<file path="config.mk">
export PLATFORM = ihp-sg13g2
export DESIGN_NAME = uart_tx
export DESIGN_NICKNAME = d
export VERILOG_FILES = /design/src/rtl/uart_tx.sv
export SDC_FILE = /design/constraint.sdc
export NUM_CORES = 1
export LEC_CHECK = 0
export BUFFER_PORTS_ARGS = -buffer_cell sg13g2_buf_2
export CAP_MARGIN = 20
export CORE_ASPECT_RATIO = 1.25
export CORE_MARGIN = 20
export CORE_UTILIZATION = 55
export DETAILED_ROUTE_END_ITERATION = 12
export PLACE_DENSITY = 0.78
export SLEW_MARGIN = 10
export SYNTH_ARGS = -nofsm -noshare
export SYNTH_HDL_FRONTEND = slang
export SYNTH_SLANG_ARGS = --single-unit
</file>
<file path="constraint.sdc">
create_clock -name clk -period 3.2 [get_ports clk]
set_clock_uncertainty 0.15 [all_clocks]
set_input_delay 0.64 -clock clk [delete_from_list [all_inputs] [get_ports clk]]
set_output_delay 0.64 -clock clk [all_outputs]
set_load 0.01 [all_outputs]
</file>
<file path="src/rtl/uart_tx.sv">
// UART transmitter: frames one byte per valid/ready handshake as start, 5-8 data bits LSB-first,
// optional parity and STOP_BITS stop bits. CSR layouts: control[3:0]=data_bits, [4]=odd_parity, [5]=parity_bit;
// status[0]=busy, [1]=data_bits_error, [2]=parity_error (always 0), rest 0.
module uart_tx #(
    parameter int unsigned CLK_FREQ_HZ = 100_000_000,
    parameter int unsigned STOP_BITS   = 1
) (
    input  logic        clk,
    input  logic        rst,
    input  logic [31:0] baud_rate_csr,
    input  logic [31:0] control_csr,
    input  logic [7:0]  tx_data,
    input  logic        tx_valid,
    output logic        tx_ready,
    output logic        tx,
    output logic [31:0] status_csr
);

    typedef enum logic [2:0] {
        IDLE,
        START,
        DATA,
        PARITY,
        STOP
    } state_e;

    localparam logic [33:0] CLK_W     = 34'(CLK_FREQ_HZ);
    localparam logic [31:0] CLK_32    = 32'(CLK_FREQ_HZ);
    localparam logic [3:0]  LAST_STOP = 4'(STOP_BITS - 1);

    state_e      state_q, state_d;
    logic        tx_q, tx_d;
    logic        busy_q, busy_d;
    logic        dbits_err_q, dbits_err_d;
    logic [32:0] acc_q, acc_d;
    logic [7:0]  shift_q, shift_d;
    logic [3:0]  nbits_q, nbits_d;
    logic [3:0]  bit_cnt_q, bit_cnt_d;
    logic        par_en_q, par_en_d;
    logic        par_q, par_d;
    logic [31:0] eff_baud_q, eff_baud_d;

    logic        accept;
    logic [3:0]  csr_data_bits;
    logic        csr_legal;
    logic [3:0]  nbits_sel;
    logic [7:0]  data_mask;
    logic [7:0]  masked_data;
    logic [33:0] acc_sum;
    logic [33:0] acc_wrap;
    logic        tick;
    logic        unused_bits;

    assign accept        = tx_valid && tx_ready;
    assign csr_data_bits = control_csr[3:0];
    assign csr_legal     = (csr_data_bits >= 4'd5) && (csr_data_bits <= 4'd8);
    assign nbits_sel     = csr_legal ? csr_data_bits : 4'd8;
    assign data_mask     = 8'hFF >> (4'd8 - nbits_sel);
    assign masked_data   = tx_data & data_mask;

    // Fractional bit-rate accumulator: a tick each time the running sum crosses the clock frequency
    assign acc_sum  = {1'b0, acc_q} + {2'b00, eff_baud_q};
    assign acc_wrap = acc_sum - CLK_W;
    assign tick     = (acc_sum >= CLK_W);

    assign unused_bits = ^{control_csr[31:6], acc_wrap[33]};

    always_ff @(posedge clk) begin
        if (rst) begin
            state_q     <= IDLE;
            tx_q        <= 1'b1;
            busy_q      <= 1'b0;
            dbits_err_q <= 1'b0;
            acc_q       <= '0;
            shift_q     <= '0;
            nbits_q     <= 4'd8;
            bit_cnt_q   <= '0;
            par_en_q    <= 1'b0;
            par_q       <= 1'b0;
            eff_baud_q  <= '0;
        end else begin
            state_q     <= state_d;
            tx_q        <= tx_d;
            busy_q      <= busy_d;
            dbits_err_q <= dbits_err_d;
            acc_q       <= acc_d;
            shift_q     <= shift_d;
            nbits_q     <= nbits_d;
            bit_cnt_q   <= bit_cnt_d;
            par_en_q    <= par_en_d;
            par_q       <= par_d;
            eff_baud_q  <= eff_baud_d;
        end
    end

    always_comb begin
        state_d     = state_q;
        tx_d        = tx_q;
        busy_d      = busy_q;
        dbits_err_d = dbits_err_q;
        acc_d       = acc_q;
        shift_d     = shift_q;
        nbits_d     = nbits_q;
        bit_cnt_d   = bit_cnt_q;
        par_en_d    = par_en_q;
        par_d       = par_q;
        eff_baud_d  = eff_baud_q;

        if (state_q != IDLE) begin
            acc_d = tick ? acc_wrap[32:0] : acc_sum[32:0];
        end

        case (state_q)
            IDLE: begin
                // Everything that shapes the frame is frozen here so CSR writes mid-frame are harmless
                if (accept) begin
                    shift_d     = masked_data;
                    nbits_d     = nbits_sel;
                    par_en_d    = control_csr[5];
                    par_d       = control_csr[4] ? ~^masked_data : ^masked_data;
                    eff_baud_d  = (baud_rate_csr > CLK_32) ? CLK_32 : baud_rate_csr;
                    dbits_err_d = !csr_legal;
                    acc_d       = '0;
                    tx_d        = 1'b0;
                    busy_d      = 1'b1;
                    state_d     = START;
                end
            end
            START: begin
                if (tick) begin
                    state_d   = DATA;
                    tx_d      = shift_q[0];
                    bit_cnt_d = '0;
                end
            end
            DATA: begin
                if (tick) begin
                    if (bit_cnt_q == nbits_q - 4'd1) begin
                        bit_cnt_d = '0;
                        if (par_en_q) begin
                            state_d = PARITY;
                            tx_d    = par_q;
                        end else begin
                            state_d = STOP;
                            tx_d    = 1'b1;
                        end
                    end else begin
                        shift_d   = shift_q >> 1;
                        tx_d      = shift_q[1];
                        bit_cnt_d = bit_cnt_q + 4'd1;
                    end
                end
            end
            PARITY: begin
                if (tick) begin
                    state_d   = STOP;
                    tx_d      = 1'b1;
                    bit_cnt_d = '0;
                end
            end
            STOP: begin
                if (tick) begin
                    if (bit_cnt_q == LAST_STOP) begin
                        state_d = IDLE;
                        busy_d  = 1'b0;
                    end else begin
                        bit_cnt_d = bit_cnt_q + 4'd1;
                    end
                end
            end
            default: begin
                state_d = IDLE;
                tx_d    = 1'b1;
                busy_d  = 1'b0;
            end
        endcase
    end

    always_comb begin
        tx_ready   = (state_q == IDLE) && (baud_rate_csr != 32'd0);
        tx         = tx_q;
        status_csr = {29'd0, 1'b0, dbits_err_q, busy_q};
    end

endmodule
</file>
==> report_table.html, run 1 <==
<table>
<tr><th>Metric</th><th>Value</th></tr>
<tr><th colspan="2">Outcome</th></tr>
<tr><td>Status</td><td>complete, but fails checks</td></tr>
<tr><td>Failing checks</td><td>max-fanout violations</td></tr>
<tr><th colspan="2">Floorplanning</th></tr>
<tr><td>Width of the die</td><td>around 170 um</td></tr>
<tr><td>Area of the core region</td><td>21,500 um^2</td></tr>
<tr><td>Initial standard-cell utilization of the core</td><td>around 56%</td></tr>
<tr><td>Chip Height</td><td>206 um</td></tr>
<tr><td>Number of rows in the core area</td><td>43</td></tr>
<tr><td>Die outline area</td><td>35,600 um^2</td></tr>
<tr><td>I/O pin cnt</td><td>109</td></tr>
<tr><td>Number of well taps</td><td>0</td></tr>
<tr><th colspan="2">Power</th></tr>
<tr><td>Maximum vdd ir drop</td><td>4.66 mV</td></tr>
<tr><td>Static leakage</td><td>541 nW</td></tr>
<tr><td>Total power</td><td>4.65 mW</td></tr>
<tr><td>Pwr/cell area</td><td>337 nW/um^2</td></tr>
<tr><th colspan="2">Critical path</th></tr>
<tr><td>Delay of the slowest critical-path stage</td><td>about 230 ps</td></tr>
<tr><td>Category of the worst setup path launch point</td><td>flip-flop</td></tr>
<tr><td>Critical path arrival</td><td>2920 ps</td></tr>
<tr><td>CP Buf/Inv Count</td><td>3</td></tr>
<tr><td>Crit Path Max Fanout</td><td>6</td></tr>
<tr><td>Element type at the critical path end</td><td>flip-flop</td></tr>
<tr><td>Cell family with the largest share of critical-path delay</td><td>compound AO/OA/AOI/OAI gates</td></tr>
<tr><td>Crit-path most repeated cell</td><td>o21ai_1</td></tr>
<tr><td>Worst endpoint required time</td><td>3230 ps</td></tr>
<tr><td>Worst path cell trace</td><td>a22oi_1 &gt; or2_1 &gt; a221oi_1 &gt; buf_1 &gt; o21ai_1 &gt; xnor2_1 &gt; nand3b_1 &gt; or3_1 &gt; and3_1 &gt; o21ai_1 &gt; o21ai_1 &gt; buf_2 &gt; buf_1 &gt; o21ai_1 &gt; o21ai_1 &gt; mux2_1</td></tr>
<tr><td>Cell with the largest stage delay on the worst path</td><td>a221oi_1</td></tr>
<tr><td>Type of the setup path with the least slack</td><td>flip-flop to flip-flop</td></tr>
<tr><th colspan="2">Route</th></tr>
<tr><td>Sum of Metal3 wire segment lengths after detailed routing</td><td>10.3 mm</td></tr>
<tr><td>First-pass detailed-route iteration total</td><td>5</td></tr>
<tr><td>Number of DRC violations after detailed routing</td><td>0</td></tr>
<tr><td>ANT nets after route</td><td>0</td></tr>
<tr><td>Initial drt markers</td><td>404</td></tr>
<tr><td>Metal4 Routed Length</td><td>1.07 mm</td></tr>
<tr><td>Vias per inst</td><td>5.91</td></tr>
<tr><td>Metal2 routed wirelength after detailed routing</td><td>12.5 mm</td></tr>
<tr><td>Routed length per instance</td><td>22.4 um</td></tr>
<tr><td>Final routed wirelength across all metal layers</td><td>23.9 mm</td></tr>
<tr><td>Vias after detailed routing</td><td>6,302</td></tr>
<tr><th colspan="2">Global routing</th></tr>
<tr><td>Metal4 layer usage reported by global route</td><td>0.0906%</td></tr>
<tr><td>Most used routing layer in global routing</td><td>Metal2</td></tr>
<tr><td>Metal2 usage in global routing</td><td>24.2%</td></tr>
<tr><td>Global-route wire length before repair</td><td>38.1 mm</td></tr>
<tr><td>Overflow after GRT</td><td>0</td></tr>
<tr><td>Number of global-route vias before repair</td><td>6,101</td></tr>
<tr><td>Global Route Usage Sum</td><td>9.15%</td></tr>
<tr><td>Antenna violations before repair</td><td>0</td></tr>
<tr><td>Pin count of the biggest net entering global routing</td><td>17</td></tr>
<tr><td>Metal3 demand-to-capacity share in global routing</td><td>13.7%</td></tr>
<tr><th colspan="2">Cells and area</th></tr>
<tr><td># fillers</td><td>roughly 1,200</td></tr>
<tr><td>Final standard cell count with taps included and fillers excluded</td><td>between 1,000 and 1,500</td></tr>
<tr><td>Area growth from synthesis to final layout</td><td>13.8%</td></tr>
<tr><td>Total Nets Final</td><td>1,132</td></tr>
<tr><td>Share of layout cells above drive strength 1</td><td>under 10%</td></tr>
<tr><td>Antenna cell count</td><td>0</td></tr>
<tr><td>Fin area</td><td>approximately 14,000 um^2</td></tr>
<tr><th colspan="2">Placement</th></tr>
<tr><td>Gp weighted congestion</td><td>0.566</td></tr>
<tr><td>Cell area after placement</td><td>roughly 13,000 um^2</td></tr>
<tr><td>Number of instances in the placed design</td><td>around 1,000</td></tr>
<tr><td>Detailed Place HPWL</td><td>18.9 mm</td></tr>
<tr><td>Buffers added on ports</td><td>52</td></tr>
<tr><td>Placement-stage worst setup slack</td><td>208 ps</td></tr>
<tr><th colspan="2">STA</th></tr>
<tr><td>Count of final hold-check violations</td><td>0</td></tr>
<tr><td>Worst slew pin tran</td><td>about 610 ps</td></tr>
<tr><td>Time the final worst path needs with I/O delays and setup</td><td>2890 ps</td></tr>
<tr><td>Highest achievable clock rate</td><td>~350 MHz</td></tr>
<tr><td>Number of max-slew violations in the final report</td><td>0</td></tr>
<tr><td>Min setup slack post-route</td><td>between 300 and 400 ps</td></tr>
<tr><td>Final sum of negative setup slack</td><td>0 ps</td></tr>
<tr><td>Unrepaired setup endpoints after global routing</td><td>no</td></tr>
<tr><td>Max-fanout violation count</td><td>1</td></tr>
<tr><td>Final setup vio count</td><td>0</td></tr>
<tr><td>Slew headroom</td><td>75.6%</td></tr>
<tr><td>Fin crit share</td><td>90.3%</td></tr>
<tr><th colspan="2">Clock network</th></tr>
<tr><td>CTS root buffer</td><td>buf_8</td></tr>
<tr><td>H-tree depth</td><td>4</td></tr>
<tr><td>CTS tree</td><td>built</td></tr>
<tr><td>Clock slew seen by the registers of the worst setup and hold paths</td><td>30 ps</td></tr>
<tr><td>Maximum count of clock buffers along a single path</td><td>2</td></tr>
<tr><td>Clock buffers created by TritonCTS</td><td>17</td></tr>
<tr><td>Number of clock sinks</td><td>between 80 and 90</td></tr>
<tr><td>Clock latency on the worst-skew pair</td><td>300 ps</td></tr>
<tr><th colspan="2">Synthesis</th></tr>
<tr><td>#FFs+latches synth</td><td>between 80 and 90</td></tr>
<tr><td>Syn Std Cell Area</td><td>12,100 um^2</td></tr>
<tr><td>Count of distinct cell types in the synthesized netlist</td><td>37</td></tr>
<tr><td>Portion of the post-synthesis area used by sequential elements</td><td>between 30% and 40%</td></tr>
<tr><td>Warnings, synthesis</td><td>1</td></tr>
<tr><td>Post-Syn Instances</td><td>917</td></tr>
<tr><td>Syn avg cell area</td><td>13.2 um^2</td></tr>
<tr><th colspan="2">Worst hold path</th></tr>
<tr><td>Hold WC Path Type</td><td>flip-flop to flip-flop</td></tr>
<tr><th colspan="2">Job</th></tr>
<tr><td>Max-cap violation count</td><td>0</td></tr>
</table>
[layout by cell type (no fill, tap or decap), types with 2 or more instances in the layout]
cell type,n
buf_2,56
nor2b_1,18
mux2_1,12
o21ai_1,91
buf_1,55
buf_8,2
nand2b_1,7
xor2_1,22
a221oi_1,22
and2_1,23
nor4_1,16
nor3_1,42
a21o_1,16
nand4_1,13
and3_1,3
nor2_2,2
nor3_2,3
buf_16,16
or2_1,14
xnor2_1,59
inv_1,62
tiehi,84
a22oi_1,34
nand3_1,29
or4_1,5
a21oi_1,64
nand3b_1,3
nand2_2,2
dfrbpq_1,84
nor4_2,2
a21oi_2,3
nand2_1,82
or3_1,6
tielo,30
nor2_1,82
[state kept, by name, indices dropped and copies added (netlist names), 3 cells and up]
name        cells
acc_q          33
bit_cnt_q       4
eff_baud_q     27
nbits_q         4
shift_q         8
state_q         3
[area by class of cell]
class | instances | area, um^2 | share of cell area (%)
flip-flops and latches | 84 | 4120 | 29.8
tie cells | 114 | 827 | 5.99
inverters | 50 | 272 | 1.97
clock buffers | 17 | 749 | 5.43
clock inverters | 12 | 65.3 | 0.473
repair buffers | 113 | 945 | 6.85
multi-input cells | 677 | 6830 | 49.5
[cells by family (layout without fill, tap and decap cells)]
kind of cell	after synthesis	count (layout)	synth area share, %
compound gates	230	230	19.3
other cells	2	114	0.120
xor+xnor	81	81	9.69
mux	12	12	1.79
buf+inv	154	192	9.67
flops	84	84	33.9
simple gates	354	354	25.5
[power breakdown]
part	switching [mW]	internal (mW)
Sequential	0.154	1.70
Clock	0.352	0.759
Combinational	1.04	0.642
[per-stage QoR]
step / hold slack [ps] / util (%)
2_1_floorplan: 121 / -
3_3_place_gp: 133 / 60.2
3_5_place_dp: 138 / 60.2
4_1_cts: 146 / 64.0
5_1_grt: 169 / 64.1
6_report: 142 / 64.1
[tightest hold or removal path: stages, from the launching register on]
cell      delay [ps]
dfrbpq_1         170
nand2_1           30
a21oi_1           50
[path summary, 6_finish.rpt]
check / start / to / slack (ps) / cells past startpoint
worst max-delay path: eff_baud_q[1]$_SDFFE_PP0P_ / acc_q[28]$_SDFF_PP0_ / 310 / 16
worst min-delay path: par_q$_SDFFE_PP0P_ / par_q$_SDFFE_PP0P_ / 140 / 2
worst max register to register: eff_baud_q[1]$_SDFFE_PP0P_ / acc_q[28]$_SDFF_PP0_ / 310 / 16
worst min register to register: par_q$_SDFFE_PP0P_ / par_q$_SDFFE_PP0P_ / 140 / 2
[per-layer routing]
layer / vias up / part of all wire [%]
Metal4: 0 / 4.5
Metal2: 2770 / 52
Metal5: - / 0
Metal1: 3360 / -
Metal3: 172 / 43
[synthesized netlist by cell type, drive strengths merged]
cell / number / area (um^2)
a21oi: 67 / 624
nor2: 84 / 617
xor2: 22 / 319
a221oi: 22 / 319
or2: 15 / 138
tiehi: 1 / 7.26
a21o: 16 / 203
tielo: 1 / 7.26
and4: 1 / 14.5
or3: 6 / 76.2
nand4: 13 / 142
nor4: 18 / 218
or4: 5 / 72.6
nand2: 84 / 617
and2: 23 / 209
nand3: 29 / 263
xnor2: 59 / 856
o21ai: 91 / 826
a22oi: 34 / 369
nor3: 45 / 430
and3: 3 / 38.1
nand2b: 7 / 63.5
nand3b: 3 / 38.1
inv: 50 / 272
dfrbpq: 84 / 4120
mux2: 12 / 218
nor2b: 18 / 163
buf: 104 / 902
[repair_timing]
item | 4_1_cts | 5_1_grt
hold buffers | 0 | 0
endpoints found under the setup margin | 0 | 20
setup buffers | 0 | 2
resized for setup | 0 | 3
Note: power is estimated with default switching activity, not from simulation.
==> run 2, diff against run 1 <==
--- a/config.mk
+++ b/config.mk
@@ -5,13 +5,13 @@
 export SDC_FILE = /design/constraint.sdc
 export NUM_CORES = 1
 export LEC_CHECK = 0
-export BUFFER_PORTS_ARGS = -buffer_cell sg13g2_buf_2
 export CAP_MARGIN = 20
 export CORE_ASPECT_RATIO = 1.25
 export CORE_MARGIN = 20
 export CORE_UTILIZATION = 55
 export DETAILED_ROUTE_END_ITERATION = 12
-export PLACE_DENSITY = 0.78
+export DONT_BUFFER_PORTS = 1
+export PLACE_DENSITY = 0.72
 export SLEW_MARGIN = 10
 export SYNTH_ARGS = -nofsm -noshare
 export SYNTH_HDL_FRONTEND = slang
==> report_table.html, run 2 (synthesis gave the netlist of run 1 again) <==
<table>
<tr><th>Metric</th><th>Value</th></tr>
<tr><th colspan="2">Clock network</th></tr>
<tr><td>H-tree depth</td><td>4 (unchanged)</td></tr>
<tr><td>Number of clock sinks</td><td>84 (unchanged)</td></tr>
<tr><td>CTS root buffer</td><td>buf_8</td></tr>
<tr><td>Clock buffers created by TritonCTS</td><td>17 (unchanged)</td></tr>
<tr><td>Cts-stage hold buffer count</td><td>0 (unchanged)</td></tr>
<tr><td>Clock slew seen by the registers of the worst setup and hold paths</td><td>30 ps (about the same)</td></tr>
<tr><td>Maximum count of clock buffers along a single path</td><td>2 (unchanged)</td></tr>
<tr><td>CTS tree</td><td>built</td></tr>
<tr><td>Clock latency on the worst-skew pair</td><td>300 ps (about the same)</td></tr>
<tr><th colspan="2">Job</th></tr>
<tr><td>Max-cap violation count</td><td>0 (unchanged)</td></tr>
<tr><th colspan="2">Cells and area</th></tr>
<tr><td>Highest-count cells in the layout ignoring fill and taps</td><td>o21ai_1, dfrbpq_1, tiehi</td></tr>
<tr><td>Antenna cell count</td><td>0 (unchanged)</td></tr>
<tr><td># fillers</td><td>1,193 (+1.4%)</td></tr>
<tr><td>Largest reg by FF count</td><td>acc_q</td></tr>
<tr><td>Share of layout cells above drive strength 1</td><td>3.46% (-4.8 points)</td></tr>
<tr><td>Total Nets Final</td><td>1,077 (-4.9%)</td></tr>
<tr><td>Biggest regs</td><td>acc_q: 33 flops, eff_baud_q: 27 flops, shift_q: 8 flops</td></tr>
<tr><td>Most common library cell in the layout ignoring fill and taps</td><td>o21ai_1</td></tr>
<tr><td>Flip-flop count of the largest register after layout</td><td>33 (unchanged)</td></tr>
<tr><td>Area growth from synthesis to final layout</td><td>9.61%</td></tr>
<tr><th colspan="2">Power</th></tr>
<tr><td>Pwr/cell area</td><td>347 nW/um^2 (+3.0%)</td></tr>
<tr><td>Power share of the sequential group</td><td>40.2% (+0.3 points)</td></tr>
<tr><td>Total power</td><td>4.62 mW (-0.75%)</td></tr>
<tr><td>Maximum vdd ir drop</td><td>8.55 mV (+83%)</td></tr>
<tr><td>Static leakage</td><td>565 nW (+4.5%)</td></tr>
<tr><td>Internal Power</td><td>3.07 mW (-0.99%)</td></tr>
<tr><td>Switching power as a share of total power</td><td>33.5% (+0.17 points)</td></tr>
<tr><td>Switching Power</td><td>1.55 mW (-0.25%)</td></tr>
<tr><td>Logic gate share of total power</td><td>35.6% (-0.6 points)</td></tr>
<tr><td>Clk pwr share</td><td>24.2% (+0.3 points)</td></tr>
<tr><th colspan="2">Critical path</th></tr>
<tr><td>Cell family with the largest share of critical-path delay</td><td>compound AO/OA/AOI/OAI gates</td></tr>
<tr><td>Endpoint of the most critical register-to-register path</td><td>shift_q[0]$_SDFFE_PP0P_</td></tr>
<tr><td>Worst endpoint required time</td><td>3200 ps (-30 ps)</td></tr>
<tr><td>Logic depth of the worst setup path including buffers</td><td>17 (+1)</td></tr>
<tr><td>Type of the setup path with the least slack</td><td>flip-flop to flip-flop</td></tr>
<tr><td>Critical path arrival</td><td>2950 ps (+30 ps)</td></tr>
<tr><td>CP Buf/Inv Count</td><td>4 (+1)</td></tr>
<tr><td>Crit Path Max Fanout</td><td>8 (+2)</td></tr>
<tr><td>Element type at the critical path end</td><td>flip-flop</td></tr>
<tr><td>Worst R2R Setup Slack</td><td>250 ps (-60 ps)</td></tr>
<tr><td>Reg2reg path depth</td><td>17 (+1)</td></tr>
<tr><td>Reg-to-Reg Start</td><td>acc_q[9]$_SDFF_PP0_</td></tr>
<tr><td>Worst path cell trace</td><td>and2_1 &gt; a21o_1 &gt; nor4_1 &gt; a221oi_1 &gt; buf_2 &gt; buf_2 &gt; and3_1 &gt; o21ai_1 &gt; nand2_1 &gt; xnor2_1 &gt; a221oi_1 &gt; o21ai_1 &gt; buf_2 &gt; o21ai_1 &gt; buf_1 &gt; a221oi_1 &gt; nor3_1</td></tr>
<tr><td>Cell with the largest stage delay on the worst path</td><td>dfrbpq_1</td></tr>
<tr><td>Category of the worst setup path launch point</td><td>flip-flop</td></tr>
<tr><td>Delay of the slowest critical-path stage</td><td>240 ps (about the same)</td></tr>
<tr><th colspan="2">STA</th></tr>
<tr><td>Number of max-slew violations in the final report</td><td>0 (unchanged)</td></tr>
<tr><td>Final setup vio count</td><td>0 (unchanged)</td></tr>
<tr><td>Highest achievable clock rate</td><td>339 MHz (-2.1%)</td></tr>
<tr><td>Hold_ws</td><td>140 ps (-2.27 ps)</td></tr>
<tr><td>Count of final hold-check violations</td><td>0 (unchanged)</td></tr>
<tr><td>Slew headroom</td><td>76.4% (+0.81 points)</td></tr>
<tr><td>Fin crit share</td><td>92.2% (+1.9 points)</td></tr>
<tr><td>Max-fanout violation count</td><td>1 (unchanged)</td></tr>
<tr><td>Min setup slack post-route</td><td>250 ps (-61.0 ps)</td></tr>
<tr><td>Time the final worst path needs with I/O delays and setup</td><td>2950 ps (+61.0 ps)</td></tr>
<tr><td>Worst slew pin tran</td><td>592 ps (-20.3 ps)</td></tr>
<tr><th colspan="2">Placement</th></tr>
<tr><td>Placement-stage worst setup slack</td><td>174 ps (-34.2 ps)</td></tr>
<tr><td>Detailed Place HPWL</td><td>18.2 mm (-3.7%)</td></tr>
<tr><td>Buffers added on ports</td><td>0 (-100%)</td></tr>
<tr><td>Gp weighted congestion</td><td>0.574 (+1.3%)</td></tr>
<tr><th colspan="2">Global routing</th></tr>
<tr><td>Antenna violations before repair</td><td>0 (unchanged)</td></tr>
<tr><td>Number of global-route vias before repair</td><td>5,874 (-3.7%)</td></tr>
<tr><td>Pin count of the biggest net entering global routing</td><td>42 (+25)</td></tr>
<tr><td>Global-route wire length before repair</td><td>37.5 mm (-1.5%)</td></tr>
<tr><td>Global Route Usage Sum</td><td>9.05% (-0.10 points)</td></tr>
<tr><td>Overflow after GRT</td><td>0 (unchanged)</td></tr>
<tr><th colspan="2">Worst hold path</th></tr>
<tr><td>Worst min-delay path endpoint</td><td>par_q$_SDFFE_PP0P_</td></tr>
<tr><td>Start point of the worst hold path</td><td>par_q$_SDFFE_PP0P_</td></tr>
<tr><td>Hold WC Path Type</td><td>flip-flop to flip-flop</td></tr>
<tr><td>Instance count along the most critical hold path</td><td>2 (unchanged)</td></tr>
<tr><th colspan="2">Route</th></tr>
<tr><td>Routed length per instance</td><td>23.3 um (+3.9%)</td></tr>
<tr><td>Vias per inst</td><td>5.95 (+0.73%)</td></tr>
<tr><td>First-pass detailed-route iteration total</td><td>4 (-1)</td></tr>
<tr><td>Initial drt markers</td><td>279 (-31%)</td></tr>
<tr><td>Vias after detailed routing</td><td>6,021 (-4.5%)</td></tr>
<tr><td>Final routed wirelength across all metal layers</td><td>23.6 mm (-1.5%)</td></tr>
<tr><td>Metal2 routed wirelength after detailed routing</td><td>12.3 mm (-1.7%)</td></tr>
<tr><td>ANT nets after route</td><td>0 (unchanged)</td></tr>
<tr><td>Sum of Metal3 wire segment lengths after detailed routing</td><td>10.4 mm (+0.83%)</td></tr>
<tr><td>Number of DRC violations after detailed routing</td><td>0 (unchanged)</td></tr>
<tr><td>Metal4 Routed Length</td><td>838 um (-21%)</td></tr>
<tr><td>Top Metal Used</td><td>Metal4</td></tr>
<tr><th colspan="2">Floorplanning</th></tr>
<tr><td>Number of well taps</td><td>0 (unchanged)</td></tr>
<tr><td>I/O pin cnt</td><td>109 (unchanged)</td></tr>
<tr><td>Die outline area</td><td>35,600 um^2 (unchanged)</td></tr>
<tr><td>Initial standard-cell utilization of the core</td><td>56.4% (unchanged)</td></tr>
<tr><td>Chip Height</td><td>206 um (unchanged)</td></tr>
<tr><td>Width of the die</td><td>173 um (unchanged)</td></tr>
<tr><td>Number of rows in the core area</td><td>43 (unchanged)</td></tr>
<tr><td>Area of the core region</td><td>21,500 um^2 (unchanged)</td></tr>
<tr><th colspan="2">Outcome</th></tr>
<tr><td>Failing checks</td><td>max-fanout violations</td></tr>
<tr><td>Status</td><td>complete, but fails checks</td></tr>
</table>
-- run 2: final cells by class --
| cell class | count | area, um^2 | share of cell area (%) |
|---|---|---|---|
| Sequential cell | 84 | 4120 | 30.9 |
| Clock buffer | 17 | 749 | 5.63 |
| Multi-Input combinational cell | 677 | 6830 | 51.4 |
| Inverter | 50 | 272 | 2.05 |
| Tie cell | 114 | 827 | 6.22 |
| Timing Repair Buffer | 58 | 441 | 3.31 |
| Clock inverter | 12 | 65.3 | 0.491 |
-- run 2: how the worst max path moves through the flow --
stage / from / end / slack (ps)
final: acc_q[9]$_SDFF_PP0_ / shift_q[0]$_SDFFE_PP0P_ / 250
after global routing: eff_baud_q[1]$_SDFFE_PP0P_ / shift_q[0]$_SDFFE_PP0P_ / -3
after CTS: eff_baud_q[1]$_SDFFE_PP0P_ / shift_q[0]$_SDFFE_PP0P_ / 210
after detailed placement: baud_rate_csr[6] / eff_baud_q[12]$_SDFFE_PP0P_ / 170
after global placement: baud_rate_csr[6] / eff_baud_q[10]$_SDFFE_PP0P_ / 240
after floorplan: eff_baud_q[1]$_SDFFE_PP0P_ / acc_q[31]$_SDFF_PP0_ / 640
-- run 2: metal layers --
layer,GRT usage [%],vias to the layer above
Metal4,0,0
Metal1,-,3254
Metal3,14.0,138
Metal2,23.4,2629
Metal5,0,-
-- run 2: power by group through the flow --
stage          clock [mW]  combinational, mW  sequential [mW]
2_1_floorplan           0               1.38             1.77
3_3_place_gp            0               1.59             1.87
3_5_place_dp            0               1.61             1.87
4_1_cts              1.14               1.63             1.86
5_1_grt              1.18               1.83             1.88
6_report             1.12               1.65             1.86
-- run 2: per-stage QoR --
stage               instance area [um^2]  utilization [%]  TNS [ps]  instances
floorplan                          13000                -         0       1029
global route                       13300             61.8     -2.94       1012
CTS                                13300             61.7         0       1009
detailed placement                 12500             57.9         0        980
global placement                   12500             57.9         0        980
finish                             13300             61.8         0       1012
-- run 2: what timing repair did --
action,CTS,global route
setup buffers,0,3
endpoints found under the setup margin,0,11
resized for setup,0,1
endpoints found under the hold margin,0,0
-- run 2: tightest hold or removal path, cell delays in order (launching register included) --
cell and delay [ps]:
dfrbpq_1 170, nand2_1 40, a21oi_1 50
==> run 3, diff against run 2 <==
--- a/config.mk
+++ b/config.mk
@@ -11,7 +11,9 @@
 export CORE_UTILIZATION = 55
 export DETAILED_ROUTE_END_ITERATION = 12
 export DONT_BUFFER_PORTS = 1
+export GPL_TIMING_DRIVEN = 0
 export PLACE_DENSITY = 0.72
+export REMOVE_ABC_BUFFERS = 1
 export SLEW_MARGIN = 10
 export SYNTH_ARGS = -nofsm -noshare
 export SYNTH_HDL_FRONTEND = slang
==> report_table.html, run 3 (synthesis gave the netlist of run 1 again) <==
<table>
<tr><th>Metric</th><th>Value</th></tr>
<tr><th colspan="2">Power</th></tr>
<tr><td>Power share of the sequential group</td><td>39.9% (-0.3 points)</td></tr>
<tr><td>Maximum vdd ir drop</td><td>5.71 mV (-33%)</td></tr>
<tr><td>Total power</td><td>4.64 mW (+0.53%)</td></tr>
<tr><td>Switching Power</td><td>1.57 mW (+1.6%)</td></tr>
<tr><td>Logic gate share of total power</td><td>36.0% (+0.4 points)</td></tr>
<tr><td>Pwr/cell area</td><td>348 nW/um^2 (+0.17%)</td></tr>
<tr><td>Static leakage</td><td>564 nW (-0.16%)</td></tr>
<tr><td>Switching power as a share of total power</td><td>33.9% (+0.37 points)</td></tr>
<tr><td>Internal Power</td><td>3.07 mW (about the same)</td></tr>
<tr><td>Clk pwr share</td><td>24.1% (about the same)</td></tr>
<tr><th colspan="2">Clock network</th></tr>
<tr><td>Clock latency on the worst-skew pair</td><td>300 ps (about the same)</td></tr>
<tr><td>Clock slew seen by the registers of the worst setup and hold paths</td><td>30 ps (about the same)</td></tr>
<tr><td>H-tree depth</td><td>4 (unchanged)</td></tr>
<tr><td>Maximum count of clock buffers along a single path</td><td>2 (unchanged)</td></tr>
<tr><td>Clock buffers created by TritonCTS</td><td>17 (unchanged)</td></tr>
<tr><td>CTS root buffer</td><td>buf_8</td></tr>
<tr><td>CTS tree</td><td>built</td></tr>
<tr><td>Number of clock sinks</td><td>84 (unchanged)</td></tr>
<tr><th colspan="2">Route</th></tr>
<tr><td>Routed length per instance</td><td>24.9 um (+6.9%)</td></tr>
<tr><td>Metal2 routed wirelength after detailed routing</td><td>12.8 mm (+4.3%)</td></tr>
<tr><td>ANT nets after route</td><td>0 (unchanged)</td></tr>
<tr><td>First-pass detailed-route iteration total</td><td>5 (+1)</td></tr>
<tr><td>Vias after detailed routing</td><td>6,282 (+4.3%)</td></tr>
<tr><td>Vias per inst</td><td>6.20 (+4.2%)</td></tr>
<tr><td>Number of DRC violations after detailed routing</td><td>0 (unchanged)</td></tr>
<tr><td>Initial drt markers</td><td>424 (+52%)</td></tr>
<tr><td>Sum of Metal3 wire segment lengths after detailed routing</td><td>10.9 mm (+4.9%)</td></tr>
<tr><td>Final routed wirelength across all metal layers</td><td>25.2 mm (+7.0%)</td></tr>
<tr><td>Metal4 Routed Length</td><td>1.38 mm (+65%)</td></tr>
<tr><th colspan="2">Cells and area</th></tr>
<tr><td>Area of the multi-input gates</td><td>6860 um^2 (+0.40%)</td></tr>
<tr><td>Antenna cell count</td><td>0 (unchanged)</td></tr>
<tr><td>Most common library cell in the layout ignoring fill and taps</td><td>o21ai_1</td></tr>
<tr><td>Combined flip-flop and latch cell area</td><td>4120 um^2 (unchanged)</td></tr>
<tr><td># fillers</td><td>1,187 (-0.50%)</td></tr>
<tr><td>Biggest regs</td><td>acc_q: 33 flops, eff_baud_q: 27 flops, shift_q: 8 flops</td></tr>
<tr><td>Flip-flop count of the largest register after layout</td><td>33 (unchanged)</td></tr>
<tr><td>Fin area</td><td>13,400 um^2 (+0.35%)</td></tr>
<tr><td>Highest-count cells in the layout ignoring fill and taps</td><td>o21ai_1, dfrbpq_1, tiehi</td></tr>
<tr><td>Share of layout cells above drive strength 1</td><td>4.64% (+1.2 points)</td></tr>
<tr><td>Largest reg by FF count</td><td>acc_q</td></tr>
<tr><td>Area growth from synthesis to final layout</td><td>10.0%</td></tr>
<tr><td>Total Nets Final</td><td>1,078 (+0.093%)</td></tr>
<tr><th colspan="2">STA</th></tr>
<tr><td>Count of final hold-check violations</td><td>0 (unchanged)</td></tr>
<tr><td>Final sum of negative setup slack</td><td>0 ps (unchanged)</td></tr>
<tr><td>Hold_ws</td><td>147 ps (+6.89 ps)</td></tr>
<tr><td>Fin crit share</td><td>94.3% (+2.1 points)</td></tr>
<tr><td>Slew headroom</td><td>76.7% (+0.31 points)</td></tr>
<tr><td>Max-fanout violation count</td><td>1 (unchanged)</td></tr>
<tr><td>Number of max-slew violations in the final report</td><td>0 (unchanged)</td></tr>
<tr><td>Final setup vio count</td><td>0 (unchanged)</td></tr>
<tr><td>Time the final worst path needs with I/O delays and setup</td><td>3020 ps (+67.0 ps)</td></tr>
<tr><td>Worst slew pin tran</td><td>584 ps (-7.82 ps)</td></tr>
<tr><td>Highest achievable clock rate</td><td>331 MHz (-2.2%)</td></tr>
<tr><th colspan="2">Critical path</th></tr>
<tr><td>Crit-path most repeated cell</td><td>a221oi_1</td></tr>
<tr><td>Cell family with the largest share of critical-path delay</td><td>simple AND/OR/NAND/NOR gates</td></tr>
<tr><td>CP Buf/Inv Count</td><td>2 (-2)</td></tr>
<tr><td>Launch point of the worst path</td><td>eff_baud_q[8]$_SDFFE_PP0P_</td></tr>
<tr><td>Cell with the largest stage delay on the worst path</td><td>dfrbpq_1</td></tr>
<tr><td>Crit Path Max Fanout</td><td>8 (unchanged)</td></tr>
<tr><td>Element type at the critical path end</td><td>flip-flop</td></tr>
<tr><td>Delay of the slowest critical-path stage</td><td>280 ps (+40 ps)</td></tr>
<tr><td>Worst endpoint required time</td><td>3220 ps (+20 ps)</td></tr>
<tr><td>Worst path cell trace</td><td>xnor2_1 &gt; nor3_1 &gt; nor4_1 &gt; a221oi_1 &gt; buf_4 &gt; mux2_1 &gt; xor2_1 &gt; nor2_1 &gt; nand3_1 &gt; a221oi_1 &gt; a221oi_1 &gt; buf_2 &gt; nand2_2 &gt; nand4_1 &gt; nand4_1</td></tr>
<tr><td>Reg-to-Reg Start</td><td>eff_baud_q[8]$_SDFFE_PP0P_</td></tr>
<tr><td>Critical path arrival</td><td>3030 ps (+80 ps)</td></tr>
<tr><td>Type of the setup path with the least slack</td><td>flip-flop to flip-flop</td></tr>
<tr><td>Category of the worst setup path launch point</td><td>flip-flop</td></tr>
<tr><th colspan="2">Global routing</th></tr>
<tr><td>Global Route Usage Sum</td><td>9.64% (+0.59 points)</td></tr>
<tr><td>Pin count of the biggest net entering global routing</td><td>42 (unchanged)</td></tr>
<tr><td>Overflow after GRT</td><td>0 (unchanged)</td></tr>
<tr><td>Number of global-route vias before repair</td><td>6,005 (+2.2%)</td></tr>
<tr><td>Global-route wire length before repair</td><td>39.4 mm (+4.9%)</td></tr>
<tr><td>Antenna violations before repair</td><td>0 (unchanged)</td></tr>
<tr><th colspan="2">Outcome</th></tr>
<tr><td>Failing checks</td><td>max-fanout violations</td></tr>
<tr><td>Status</td><td>complete, but fails checks</td></tr>
<tr><th colspan="2">Placement</th></tr>
<tr><td>Cell area after placement</td><td>12,400 um^2 (-0.65%)</td></tr>
<tr><td>Buffers added on ports</td><td>0 (unchanged)</td></tr>
<tr><td>Detailed Place HPWL</td><td>19.5 mm (+6.8%)</td></tr>
<tr><td>Gp weighted congestion</td><td>0.573 (-0.17%)</td></tr>
<tr><th colspan="2">Worst hold path</th></tr>
<tr><td>Start point of the worst hold path</td><td>par_q$_SDFFE_PP0P_</td></tr>
<tr><td>Hold WC Path Type</td><td>flip-flop to flip-flop</td></tr>
<tr><th colspan="2">Floorplanning</th></tr>
<tr><td>Initial standard-cell utilization of the core</td><td>56.4% (unchanged)</td></tr>
<tr><td>Number of rows in the core area</td><td>43 (unchanged)</td></tr>
<tr><td>Chip Height</td><td>206 um (unchanged)</td></tr>
<tr><td>Number of well taps</td><td>0 (unchanged)</td></tr>
<tr><td>Area of the core region</td><td>21,500 um^2 (unchanged)</td></tr>
<tr><td>Die outline area</td><td>35,600 um^2 (unchanged)</td></tr>
<tr><td>I/O pin cnt</td><td>109 (unchanged)</td></tr>
<tr><td>Width of the die</td><td>173 um (unchanged)</td></tr>
<tr><th colspan="2">Job</th></tr>
<tr><td>Max-cap violation count</td><td>0 (unchanged)</td></tr>
</table>
## run 3: final cells by class
type / count / area share, %
inverter: 50 / 2.04
clock inverter: 12 / 0.489
clock buffer: 17 / 5.61
multi-input combinational: 677 / 51.4
sequential: 84 / 30.8
tie: 114 / 6.20
timing repair buffer: 59 / 3.45
## run 3: timing repair
item,4_1_cts,5_1_grt
gates cloned,0,0
pin swaps,5,4
setup buffers,6,7
endpoints found under the setup margin,39,37
hold endpoints to repair,0,0
gates resized for setup,4,11
hold buffers,0,0
## run 3: power groups by stage
stage                     sequential [mW]  combinational (mW)  clock [mW]
after floorplan                      1.84                1.17           0
after global placement               1.89                1.49           0
after detailed placement             1.87                1.62           0
after CTS                            1.86                1.64        1.13
after global routing                 1.88                1.85        1.18
final                                1.85                1.67        1.12
## run 3: layer usage
metal	GRT usage [%]	share of wire (%)	vias up
Metal1	-	-	3248
Metal2	25.3	51	2818
Metal3	14.4	43	209
Metal4	0.298	5.5	7
Metal5	0	0.29	-
## run 3: tightest hold or removal path, stage by stage, from the launching register on
cell	delay (ps)
dfrbpq_1	180
nand2_1	40
a21oi_1	50
## run 3: stage by stage
step,instances,worst slack [ps],utilization [%]
finish,1013,183,62.0
global route,1013,-3.75,62.0
CTS,1006,23.9,61.6
detailed placement,971,-501,57.5
global placement,925,-1190,56.0
floorplan,925,32.3,-
## run 3: worst paths after layout
| check | end | slack (ps) | cells past startpoint |
|---|---|---|---|
| worst max-delay path | acc_q[9]$_SDFF_PP0_ | 180 | 15 |
| worst min-delay path | par_q$_SDFFE_PP0P_ | 150 | 2 |
| worst max register to register | acc_q[9]$_SDFF_PP0_ | 180 | 15 |
| worst min register to register | par_q$_SDFFE_PP0P_ | 150 | 2 |
